## config.mk

```make
export PLATFORM = ihp-sg13g2
export DESIGN_NAME = seq_alu
export DESIGN_NICKNAME = d
export VERILOG_FILES = /design/src/rtl/seq_alu.sv
export SDC_FILE = /design/constraint.sdc
export NUM_CORES = 1
export LEC_CHECK = 0
export BUFFER_PORTS_ARGS = -buffer_cell sg13g2_buf_2
export CAP_MARGIN = 20
export CORE_ASPECT_RATIO = 0.75
export CORE_MARGIN = 20
export CORE_UTILIZATION = 65
export CTS_CLUSTER_DIAMETER = 100
export DETAILED_ROUTE_END_ITERATION = 7
export PLACE_DENSITY = 0.86
export RECOVER_POWER = 100
export SLEW_MARGIN = 20
export SYNTH_ARGS = -nofsm -noshare
export SYNTH_HDL_FRONTEND = slang
export SYNTH_SLANG_ARGS = --single-unit
export TNS_END_PERCENT = 30
```

## constraint.sdc

```tcl
create_clock -name clk -period 2.7 [get_ports clk]
set_input_delay 0.135 -clock clk [delete_from_list [all_inputs] [get_ports clk]]
set_output_delay 0.135 -clock clk [all_outputs]
set_load 0.05 [all_outputs]
```

## src/rtl/seq_alu.sv

```systemverilog
// seq_alu: sequential ALU with a valid/ready handshake on both sides.
// Ports: clk, rst_n (async, active low); in_valid/in_ready, op, rs_val,
// rt_val in; out_valid/out_ready, result, flags {carry,neg,zero} out.
// Build macro: SEQ_ALU_MUL_EN adds the multi-cycle shift-and-add MUL.
module seq_alu #(
    parameter int WIDTH    = 16,
    parameter int OP_WIDTH = 3
) (
    input  logic                clk,
    input  logic                rst_n,
    input  logic                in_valid,
    output logic                in_ready,
    input  logic [OP_WIDTH-1:0] op,
    input  logic [WIDTH-1:0]    rs_val,
    input  logic [WIDTH-1:0]    rt_val,
    output logic                out_valid,
    input  logic                out_ready,
    output logic [WIDTH-1:0]    result,
    output logic [2:0]          flags
);

    localparam int SW = $clog2(WIDTH);

    localparam logic [1:0] IDLE = 2'd0;
    localparam logic [1:0] BUSY = 2'd1;
    localparam logic [1:0] DONE = 2'd2;

    localparam logic [OP_WIDTH-1:0] OP_ADD = OP_WIDTH'(0);
    localparam logic [OP_WIDTH-1:0] OP_SSL = OP_WIDTH'(1);
    localparam logic [OP_WIDTH-1:0] OP_AND = OP_WIDTH'(2);
    localparam logic [OP_WIDTH-1:0] OP_NOT = OP_WIDTH'(3);
    localparam logic [OP_WIDTH-1:0] OP_SUB = OP_WIDTH'(4);
    localparam logic [OP_WIDTH-1:0] OP_OR  = OP_WIDTH'(5);
    localparam logic [OP_WIDTH-1:0] OP_SRA = OP_WIDTH'(6);

    logic [1:0]       state;
    logic             accept;
    logic             is_mul;
    logic             mul_last;
    logic [WIDTH-1:0] mul_res;
    logic             mul_carry;

    logic [WIDTH:0]   add_sum;
    logic [WIDTH:0]   sub_sum;
    logic [WIDTH-1:0] ssl_amt;
    logic [WIDTH-1:0] alu_res;
    logic             alu_carry;
    logic [WIDTH-1:0] ld_res;
    logic             ld_carry;

    assign in_ready  = (state == IDLE) | ((state == DONE) & out_ready);
    assign out_valid = (state == DONE);
    assign accept    = in_valid & in_ready;

    assign add_sum = {1'b0, rs_val} + {1'b0, rt_val};
    assign sub_sum = {1'b0, rs_val} + {1'b0, ~rt_val} + (WIDTH+1)'(1);

    // Magnitude of a negative shift count; shifts of WIDTH or more give 0.
    assign ssl_amt = rt_val[WIDTH-1] ? (~rt_val + 1'b1) : rt_val;

    always_comb begin
        alu_res   = '0;
        alu_carry = 1'b0;
        case (op)
            OP_ADD: {alu_carry, alu_res} = add_sum;
            OP_SUB: {alu_carry, alu_res} = sub_sum;
            OP_SSL: alu_res = rt_val[WIDTH-1] ? (rs_val >> ssl_amt)
                                              : (rs_val << ssl_amt);
            OP_SRA: alu_res = $unsigned($signed(rs_val) >>> rt_val[SW-1:0]);
            OP_AND: alu_res = rs_val & rt_val;
            OP_OR:  alu_res = rs_val | rt_val;
            OP_NOT: alu_res = ~rs_val;
            default: begin
                alu_res   = '0;
                alu_carry = 1'b0;
            end
        endcase
    end

`ifdef SEQ_ALU_MUL_EN
    localparam logic [OP_WIDTH-1:0] OP_MUL   = OP_WIDTH'(7);
    localparam logic [SW-1:0]       CNT_LAST = SW'(WIDTH - 1);

    logic [2*WIDTH-1:0] mcand;
    logic [2*WIDTH-1:0] acc;
    logic [2*WIDTH-1:0] acc_nx;
    logic [WIDTH-1:0]   mplier;
    logic [SW-1:0]      cnt;

    assign is_mul    = (op == OP_MUL);
    assign acc_nx    = mplier[0] ? (acc + mcand) : acc;
    assign mul_last  = (state == BUSY) && (cnt == CNT_LAST);
    assign mul_res   = acc_nx[WIDTH-1:0];
    assign mul_carry = |acc_nx[2*WIDTH-1:WIDTH];

    // One multiplier bit per BUSY cycle, LSB first.
    always_ff @(posedge clk or negedge rst_n) begin
        if (!rst_n) begin
            mcand  <= '0;
            acc    <= '0;
            mplier <= '0;
            cnt    <= '0;
        end else if (accept && is_mul) begin
            mcand  <= {{WIDTH{1'b0}}, rs_val};
            acc    <= '0;
            mplier <= rt_val;
            cnt    <= '0;
        end else if (state == BUSY) begin
            acc    <= acc_nx;
            mcand  <= mcand << 1;
            mplier <= mplier >> 1;
            cnt    <= cnt + 1'b1;
        end
    end
`else
    assign is_mul    = 1'b0;
    assign mul_last  = 1'b0;
    assign mul_res   = '0;
    assign mul_carry = 1'b0;
`endif

    assign ld_res   = (state == BUSY) ? mul_res   : alu_res;
    assign ld_carry = (state == BUSY) ? mul_carry : alu_carry;

    always_ff @(posedge clk or negedge rst_n) begin
        if (!rst_n) begin
            state  <= IDLE;
            result <= '0;
            flags  <= '0;
        end else begin
            case (state)
                IDLE, DONE: begin
                    if (accept) begin
                        if (is_mul) begin
                            state <= BUSY;
                        end else begin
                            state  <= DONE;
                            result <= ld_res;
                            flags  <= {ld_carry, ld_res[WIDTH-1],
                                       ld_res == '0};
                        end
                    end else if (state == DONE && out_ready) begin
                        state <= IDLE;
                    end
                end
                BUSY: begin
                    if (mul_last) begin
                        state  <= DONE;
                        result <= ld_res;
                        flags  <= {ld_carry, ld_res[WIDTH-1], ld_res == '0};
                    end
                end
                default: state <= IDLE;
            endcase
        end
    end

endmodule
```

### After elaboration in Yosys (flattened, before gate mapping)

Cells that the tools add are included.

| cells by class | value |
|---|---|
| reductions and logical operators | 7 |
| bitwise gates (word level) | 8 |
| $add $sub $neg | 4 |
| muxes and demuxes | 8 |
| equal/unequal tests | 9 |
| shift operators | 3 |

Operators by type and width:

| kind | number |
|---|---|
| $pmux 16 s7 | 1 |
| $mux 16 | 3 |
| $add 16x16->17 | 2 |
| $not 16->16 | 2 |
| $add 17x1->17 const B | 1 |
| $add 16x1->16 const B | 1 |
| $and 16x16->16 | 1 |
| $logic_not 16->1 | 1 |
| $or 16x16->16 | 1 |
| $shl 16x16->16 | 1 |
| $shr 16x16->16 | 1 |
| $sshr 16x4->16 | 1 |
| $eq 3x3->1 const B | 3 |
| $eq 3x2->1 const B | 2 |
| $mux 2 | 2 |
| $pmux 2 s2 | 1 |
| $reduce_and 2->1 | 2 |
| $eq 3x1->1 const B | 1 |
| $logic_not 3->1 | 1 |
| $ne 3x3->1 const B | 1 |
| $and 1x1->1 | 2 |
| $eq 2x1->1 const B | 1 |
| $eq 2x2->1 const B | 1 |
| $logic_not 2->1 | 1 |
| 5 further kinds | 5 |

| word-level totals | value |
|---|---|
| output and inout bits | 21 |
| logic and storage cells | 42 |
| register bits | 21 |

### Longest topological paths before layout

Gate-level depths: netlist (run 1).

| logic depth | value |
|---|---|
| depth after elaboration | 8 |
| mapped depth | 15 |

### Worst setup path after synthesis (run 1)

OpenSTA, ideal clock, no wires.

| timing | value |
|---|---|
| path type | in2reg |
| start point | input rt_val[15] |
| end point | register flags[0] |
| arrival | 1.879 ns |
| library setup time | 0.129 ns |
| setup slack | 0.692 ns |
| cell stages on the path | 13 |
| path through | buf_4 and2_1 buf_2 xnor2_1 buf_2 mux2_1 mux4_1 a221oi_1 nand3b_1 or3_1 nor4_1 nand4_1 o21ai_1 |

| between the ends | value |
|---|---|
| longest elaborated chain between the ends | 8 |
| elaborated cells between the ends (all ways) | 14 |
| those cells by class | add/sub (4); shift (2); mux (4); bitwise (3); reduce/logical (1) |

RTL lines:

| item | RTL line | source |
|---|---|---|
| start: declaration | 15 | `input logic [WIDTH-1:0] rt_val,` |
| branches (longest 5 deep; another with $add 16x16->17) | - |  |
| $pmux 16 s7 (*) | 64 | `case (op)` |
| $mux 16 (*) | 122 | `assign ld_res = (state == BUSY) ? mul_res : alu_res;` |
| $logic_not 16->1 (*) | - |  |
| end signal: assignment | 139 | `flags <= {ld_carry, ld_res[WIDTH-1],` |
| end signal: assignment | 150 | `flags <= {ld_carry, ld_res[WIDTH-1], ld_res == '0};` |
| end: declaration | 19 | `output logic [2:0] flags` |

Every way passes the cells marked *.
A chain may end at the register's enable or synchronous reset.

### Worst setup path after layout (run 1)

| timing | value |
|---|---|
| start point | input rt_val[1] |
| end point | register flags[0] |

The elaborated chain is that of the path after synthesis.

==> results.cfg, run 1 <==
[synth]
synth-seq-area-share = 0.0856
synth_comb_area_leader = simple AND/OR/NAND/NOR gates
synth.cell_area_sq_um = 10900
synth-compound-area-share = 0.246
synth_mux_area_frac = 0.180
yosysWarnings = 1
synth_xor_area_frac = 0.0320
synth_top_cell_by_area = mux2_1
synth_top_flop_cell = dfrbpq_1
ys_ff_latch = 19
synthSimpleGateAreaFrac = 0.343
netlist.area_leader.share = 0.117
synthTopCellsByArea = mux2_1 (12%), o21ai_1 (8.8%), dfrbpq_1 (8.6%)
ys_types = 36
postSynthAreaPerCell_sq_um = 11.4
syn-instance-count = 957
syn-num-nets = 996

[route]
dr.pass1.iters = 5
routedLengthmetal2_microns = 11900
vias = 7831
ant_nets = 0
dr_wl_metal4_microns = 3490
first_iter_violations = 848
route.detailed.drc = 0
vias_per_cell = 7.58
drt-total-wl_microns = 31400
drt-wirelength-per-cell_microns = 30.4
wl_metal3_microns = 15500

[floorplan]
placementRows = 28
core_area_sq_um = 15700
taps = 0
die_w_microns = 189
die_height_microns = 152
start_util = 0.691
io_pins = 60
die_area_sq_um = 28800

[power_and_ir_drop]
power_density_nw_per_um2 = 137
ir_drop_mv = 1.97
p_leak_nw = 320
power_mw = 1.56

[global_routing]
globalRouteOverflowTotal = 0
grt_max_degree = 9
antenna_found_initial = 0
grt_pass1_vias = 7263
grt_use_total = 0.140
grt_pass1_wl_microns = 48000

[timing]
drv_fanout = 0
hold_violations = 0
finalSetupViolCount = 0
fin_crit_sh = 0.931
min_period_ps = 2510
relSlewSlack = 0.784
fmax_mhz = 398
worst_pin_slew_ps = 542
tns_ps = 0
maxSlewViolCount = 0
clock_skew_ps = 2.01
rsz0062_at_grt = false
holdWs_ps = 171

[placement]
dp.cells = 1027
gp_congestion = 0.675
numPortBuffers = 59
hpwl_microns = 26100
dpl_cell_area_sq_um = 11300

[layout]
n_antenna_cell = 0
fin_area_sq_um = 11400
finalNetCount = 1073
final_layout_size_suffix_gt1_frac = 0.0542
area_delta_synth_final_pct = 4.65
final_cells = 1033

[worst_setup_path]
slowest_stage = o21ai_1
worst_setup_path_start_kind = input port
worstSetupPathType = in -> reg
worstPathArrival_ps = 2520
cp_common_cell = nand4_1
critPathMaxStageDelay_ps = 310
required_ps = 2700
cp_cell_sequence = buf_2, buf_2, o21ai_1, xnor2_1, buf_1, buf_1, nor4_1, a221oi_1, nand2b_1, nand4_1, a21oi_1, nand4_1, nor4_1, nand4_1, o21ai_1
end_kind = flop
critPathMaxFanout = 8

[clocking]
cts.clk_slew.worst_paths_ps = 30
clkSinkCount = 19
cts.repair.resized = 0
postCtsSetupBuffers = 0
htreeDepth = 2
ctsLongestPathBuffers = 2
clkLatencyLatePin_ps = 140
cts-root-buf = buf_8
cts_tree = built
hold_buffers = 0
cts_buffers = 5

[min_path]
holdCritPathClass = in -> reg

[run_status]
outcome = finished, final reports clean

[flow_run]
cap_violations = 0
[metal layers]
layer / vias to the layer above / global-route usage / share of wire
Metal4: 62 / 0.00629 / 0.11
Metal5: - / 0.00494 / 0.019
Metal3: 657 / 0.248 / 0.49
Metal1: 3601 / - / -
Metal2: 3511 / 0.304 / 0.38
[worst max-delay path: cells and delay by family]
| family | cells | cell delay [ps] |
|---|---|---|
| XOR/XNOR | 1 | 220 |
| AO/OA/AOI/OAI | 4 | 740 |
| buffers and inverters | 4 | 640 |
| AND/OR/NAND/NOR | 6 | 780 |
[final timing paths]
path | startpoint | to | cells after the start | slack (ps)
max in group asynchronous | rst_n | result[14] | 2 | 2110
setup / recovery | rt_val[1] | flags[0] | 15 | 190
hold reg to reg | result[6] | result[6] | 2 | 280
setup reg to reg | state[1] | flags[0] | 10 | 700
min in group asynchronous | rst_n | result[9] | 1 | 310
hold / removal | in_valid | state[1] | 2 | 170
[through the flow]
stage | util | worst slack (ps)
after global placement | 0.719 | 242
after CTS | 0.727 | 330
final | 0.723 | 186
after floorplan | - | 692
after global routing | 0.723 | 73.1
after detailed placement | 0.719 | 180
[registers in the layout (all words and copies together), names as in the netlist]
| signal | flops |
|---|---|
| result | 15 |
| flags | 3 |
| state | 1 |
[cells in the mapped netlist, types with 5 or more instances]
library cell  instances
nand2_1             114
o21ai_1             105
buf_1                73
mux2_1               70
a21oi_1              61
nor2_1               56
nand3_1              37
a221oi_1             34
and2_1               34
inv_1                34
a22oi_1              32
buf_2                31
nor3_1               30
a21o_1               26
nand2b_1             26
nor2b_1              23
dfrbpq_1             19
nor4_1               19
mux4_1               18
nand4_1              17
or2_1                16
xnor2_1              16
and3_1               12
buf_4                11
xor2_1                8
or4_1                 7
and4_1                5
nand3b_1              5
or3_1                 5
[power by group]
group | total (mW) | switching [mW] | internal, mW
Sequential | 0.457 | 0.0156 | 0.442
Combinational | 0.899 | 0.564 | 0.334
Clock | 0.205 | 0.0679 | 0.137
[placed cells by master, fill, tap and decap left out, drive strengths merged, types with 23 or more instances in the layout]
cell type	instances
a21oi	61
a21o	26
mux2	70
nand2b	27
inv	37
nand3	37
nor2b	24
nor3	31
a221oi	34
buf	193
nand2	114
a22oi	32
and2	34
nor4	23
o21ai	105
nor2	57
[final cells by class]
type	instances	area (sq um)
clock inverters	1	5.44
fillers	855	4360
multi-input cells	784	8690
flip-flops and latches	19	931
repair buffers	188	1440
clock buffers	5	118
inverters	36	200
[logic make-up (layout without fill, tap and decap cells)]
group                  after synthesis  after routing
buffers and inverters              154            230
multiplexers                        88             88
AO/OA/AOI/OAI                      258            258
XOR/XNOR                            24             24
AND/OR/NAND/NOR                    414            414
flip-flops                          19             19
Note: power is estimated with default switching activity, not from simulation.
==> inputs of run 2 (changes only) <==
- CTS_BUF_LIST: not set -> sg13g2_buf_2
==> run 2 against run 1 <==
Via count increased by 0.98%; critical path depth unchanged; clock power decreased by 54%; register-to-register slack about the same; global-route usage decreased by 0.050 points; die area unchanged; combinational power about the same; critical path type unchanged; critical endpoint unchanged; largest power group unchanged; highest routed layer unchanged.
==> results.cfg, run 2 (synthesized netlist as in run 1, its figures left out) <==
[run_status]
outcome = finished, final reports clean

[layout]
mostFrequentLayoutCells = buf_1 (147), nand2_1 (114), o21ai_1 (105), mux2_1 (70), a21oi_1 (61)
reg_top3 = result x15, flags x3, state x1
n_antenna_cell = 0
multi_input_area_sq_um = 8690
regArea_sq_um = 931
finalNetCount = 1073
layout_commonest_cell = buf_1
final_layout_size_suffix_gt1_frac = 0.0523
final_core_utilization = 0.718
largest-register = result
area_delta_synth_final_pct = 3.99
fillers = 861
largest_register_ff_count = 15

[worst_setup_path]
setup.worst_path.start = rt_val[1]
required_ps = 2750
rr_endpoint = flags[0]
critPathMaxFanout = 8
worstSetupPathType = in -> reg
timing.rr.start = state[1]
end_kind = flop
r2r_cells = 10
worstPathArrival_ps = 2570
reg2reg_slack_ps = 710
worst_setup_path_start_kind = input port

[global_routing]
grt_use_total = 0.139
globalRouteOverflowTotal = 0
grt_pass1_wl_microns = 47800
antenna_found_initial = 0
grt_pass1_vias = 7269
grt_max_degree = 9

[clocking]
ctsLongestPathBuffers = 2
cts_buffers = 5
htreeDepth = 2
clkLatencyLatePin_ps = 190
cts.repair.resized = 0
cts.clk_slew.worst_paths_ps = 50
clkSinkCount = 19
cts_tree = built
hold_buffers = 0
cts-root-buf = buf_2
postCtsSetupBuffers = 0

[power_and_ir_drop]
p_switching_mw = 0.633
ir_drop_mv = 1.29
sw_frac_of_total = 0.439
p_leak_nw = 322
clockPowerShare = 0.065
pwr-share-comb = 0.621
power_density_nw_per_um2 = 128
p_seq_frac = 0.314
power.internal_mw = 0.811

[timing]
maxSlewViolCount = 0
worst_pin_slew_ps = 557
finalSetupViolCount = 0
fin_crit_sh = 0.931
min_period_ps = 2510
hold_violations = 0
clock_skew_ps = 3.42
tns_ps = 0
rsz0062_at_grt = false
relSlewSlack = 0.778
drv_fanout = 0
fmax_mhz = 398

[min_path]
worstHoldStart = in_valid
holdCritPathClass = in -> reg
whs_path_depth = 2
holdPathEnd = state[1]

[floorplan]
placementRows = 28
start_util = 0.691
io_pins = 60
core_area_sq_um = 15700
die_area_sq_um = 28800
die_height_microns = 152
die_w_microns = 189
taps = 0

[placement]
numPortBuffers = 59
gp_congestion = 0.675
hpwl_microns = 26100

[flow_run]
cap_violations = 0

[route]
drt-wirelength-per-cell_microns = 30.3
ant_nets = 0
route.detailed.drc = 0
dr_wl_metal4_microns = 3510
drt-total-wl_microns = 31300
vias = 7908
dr.pass1.iters = 5
first_iter_violations = 874
routedLengthmetal2_microns = 11700
vias_per_cell = 7.66
wl_metal3_microns = 15400
-- run 2: layout make-up --
cell class / count / area share
sequential: 19 / 0.0823
inverter: 36 / 0.0176
clock inverter: 1 / 0.000481
timing repair buffer: 188 / 0.127
clock buffer: 5 / 0.00401
multi-input combinational: 784 / 0.768
-- run 2: worst max path at each step --
stage / end / cells after the start / slack, ps
after floorplan: flags[0] / 13 / 690
after global placement: flags[0] / 15 / 240
after detailed placement: flags[0] / 15 / 180
after CTS: flags[0] / 15 / 380
after global routing: flags[0] / 13 / 120
final: flags[0] / 15 / 190
-- run 2: critical path, stage by stage --
cell and delay (ps):
buf_2 100, buf_1 140, o21ai_1 320, xnor2_1 220, buf_1 240, buf_1 180, nor4_1 80, a221oi_1 150
nand2b_1 130, nand4_1 140, a21oi_1 170, nand4_1 160, nor4_1 150, nand4_1 140, o21ai_1 110
-- run 2: power by group through the flow --
stage | sequential [mW] | clock, mW | combinational, mW
4_1_cts | 0.456 | 0.0957 | 0.882
6_report | 0.454 | 0.0935 | 0.897
3_3_place_gp | 0.460 | 0 | 0.867
5_1_grt | 0.458 | 0.104 | 0.945
3_5_place_dp | 0.461 | 0 | 0.879
2_1_floorplan | 0.538 | 0 | 0.579
-- run 2: layer usage --
metal / vias to the layer above / GRT usage / share of wire
Metal2: 3570 / 0.301 / 0.37
Metal4: 82 / 0.00629 / 0.11
Metal5: - / 0.00494 / 0.023
Metal3: 659 / 0.249 / 0.49
Metal1: 3597 / - / -
-- run 2: through the flow --
step	cells	power (mW)	setup WS (ps)	cell area [sq um]	hold slack (ps)
after floorplan	957	1.12	692	10900	232
after global placement	1027	1.33	242	11300	275
after detailed placement	1027	1.34	180	11300	277
after CTS	1033	1.43	384	11400	107
after global routing	1033	1.51	123	11300	108
final	1033	1.44	186	11300	114
==> inputs of run 3 (changes only) <==
--- a/config.mk
+++ b/config.mk
@@ -9,3 +9,3 @@
 export CAP_MARGIN = 20
-export CORE_ASPECT_RATIO = 0.75
+export CORE_ASPECT_RATIO = 0.5
 export CORE_MARGIN = 20
--- a/constraint.sdc
+++ b/constraint.sdc
@@ -3,2 +3,2 @@
 set_output_delay 0.135 -clock clk [all_outputs]
-set_load 0.05 [all_outputs]
+set_load 0.1 [all_outputs]
==> run 3 against run 2 <==
Wire length rose by 0.66%; via count rose by 1.0%; register-to-register slack improved by 70 ps; worst setup slack got worse by 79 ps; critical endpoint unchanged; combinational power rose by 11%; total power rose by 6.9%; worst hold slack improved by 1.4 ps; sequential power barely moved; non-clock buffer count fell by 2; flip-flop and latch count did not move; critical path depth fell by 2.
==> results.cfg, run 3 (synthesized netlist as in run 1, its figures left out) <==
[run_status]
outcome = finished, final reports clean

[clocking]
clkLatencyLatePin_ps = 190
htreeDepth = 2
cts.repair.resized = 0
clkSinkCount = 19
cts_buffers = 5
ctsLongestPathBuffers = 2
postCtsSetupBuffers = 0
hold_buffers = 0
cts-root-buf = buf_2
cts_tree = built
cts.clk_slew.worst_paths_ps = 50

[route]
dr_wl_metal4_microns = 3300
drt-total-wl_microns = 31500
dr.pass1.iters = 5
first_iter_violations = 1010
wl_metal3_microns = 15500
vias_per_cell = 7.75
vias = 7991
ant_nets = 0
route.detailed.drc = 0
drt-wirelength-per-cell_microns = 30.6
routedLengthmetal2_microns = 12400

[power_and_ir_drop]
sw_frac_of_total = 0.474
pwr-share-comb = 0.644
power.internal_mw = 0.812
clockPowerShare = 0.061
power_density_nw_per_um2 = 136
p_leak_nw = 330
ir_drop_mv = 2.74
p_seq_frac = 0.295
p_switching_mw = 0.732

[min_path]
holdCritPathClass = in -> reg
whs_path_depth = 2

[layout]
largest-register = result
final_core_utilization = 0.714
area_delta_synth_final_pct = 4.00
final_layout_size_suffix_gt1_frac = 0.0563
layout_commonest_cell = buf_1
largest_register_ff_count = 15
reg_top3 = result x15, flags x3, state x1
finalNetCount = 1071
mostFrequentLayoutCells = buf_1 (141), nand2_1 (114), o21ai_1 (105), mux2_1 (70), a21oi_1 (61)
final_cells = 1031
n_antenna_cell = 0
fillers = 843

[timing]
rsz0062_at_grt = false
finalSetupViolCount = 0
maxSlewViolCount = 0
relSlewSlack = 0.795
holdWs_ps = 115
min_period_ps = 2590
hold_violations = 0
fin_crit_sh = 0.960
clock_skew_ps = 4.62
drv_fanout = 0
tns_ps = 0
worst_pin_slew_ps = 514
fmax_mhz = 386
setup_slack_ps = 107

[floorplan]
die_area_sq_um = 29300
core_area_sq_um = 15900
taps = 0
die_height_microns = 131
die_w_microns = 223
io_pins = 60
placementRows = 23
start_util = 0.686

[placement]
dp.cells = 1025
dp_slack_ps = 66.8
numPortBuffers = 59
gp_congestion = 0.615
hpwl_microns = 26500

[worst_setup_path]
worstSetupPathType = in -> reg
end_kind = flop
critPathMaxFanout = 8
r2r_cells = 10
worstPathArrival_ps = 2650
required_ps = 2760
worst_setup_path_start_kind = input port

[global_routing]
antenna_found_initial = 0
globalRouteOverflowTotal = 0
grt_pass1_vias = 7217
grt_pass1_wl_microns = 48000
grt_use_total = 0.137
grt_max_degree = 9

[flow_run]
cap_violations = 0
==> run 3: changes by cell type in the layout (fill, tap and decap cells not counted) <==
cell	change
buf_1	-6
buf_2	+3
buf_4	+1
nor3_1	+1
nor3_2	-1
nor4_1	-1
nor4_2	+1
==> run 3: worst paths after layout <==
check	startpoint	to	slack [ps]
min in group asynchronous	rst_n	flags[0]	200
worst max-delay path	rt_val[0]	flags[0]	110
worst max register to register	state[1]	flags[0]	780
worst min-delay path	in_valid	state[1]	120
max in group asynchronous	rst_n	result[5]	1970
worst min register to register	flags[0]	flags[0]	290
==> run 3: critical path, cell delays in order <==
cell	delay (ps)
buf_2	110
buf_1	150
nor2b_1	180
o21ai_1	130
a221oi_1	440
nor4_2	170
nor4_2	320
mux2_1	230
nor4_1	220
nand4_1	150
nor4_1	170
nand4_1	150
o21ai_1	100
==> run 3: metrics by stage <==
step	power, mW	instance area, sq um
5_1_grt	1.61	11300
6_report	1.54	11300
3_3_place_gp	1.41	11300
4_1_cts	1.53	11400
3_5_place_dp	1.44	11300
2_1_floorplan	1.21	10900
==> run 3: routing by layer <==
metal	vias up	part of all wire	track usage
Metal4	44	0.10	0.00703
Metal5	-	0.011	0.00169
Metal3	727	0.49	0.243
Metal1	3596	-	-
Metal2	3624	0.39	0.302
==> run 3: final cells by class <==
class	instances	area [sq um]	share of cell area
Clock inverter	1	5.44	0.000481
Timing Repair Buffer	186	1440	0.127
Inverter	36	200	0.0176
Clock buffer	5	45.4	0.00401
Multi-Input combinational cell	784	8700	0.769
Sequential cell	19	931	0.0823
==> run 3: power by group through the flow <==
stage	combinational [mW]	clock (mW)	sequential (mW)
2_1_floorplan	0.588	0	0.625
3_3_place_gp	0.952	0	0.460
3_5_place_dp	0.974	0	0.462
4_1_cts	0.976	0.0966	0.457
5_1_grt	1.04	0.108	0.459
6_report	0.994	0.0947	0.455
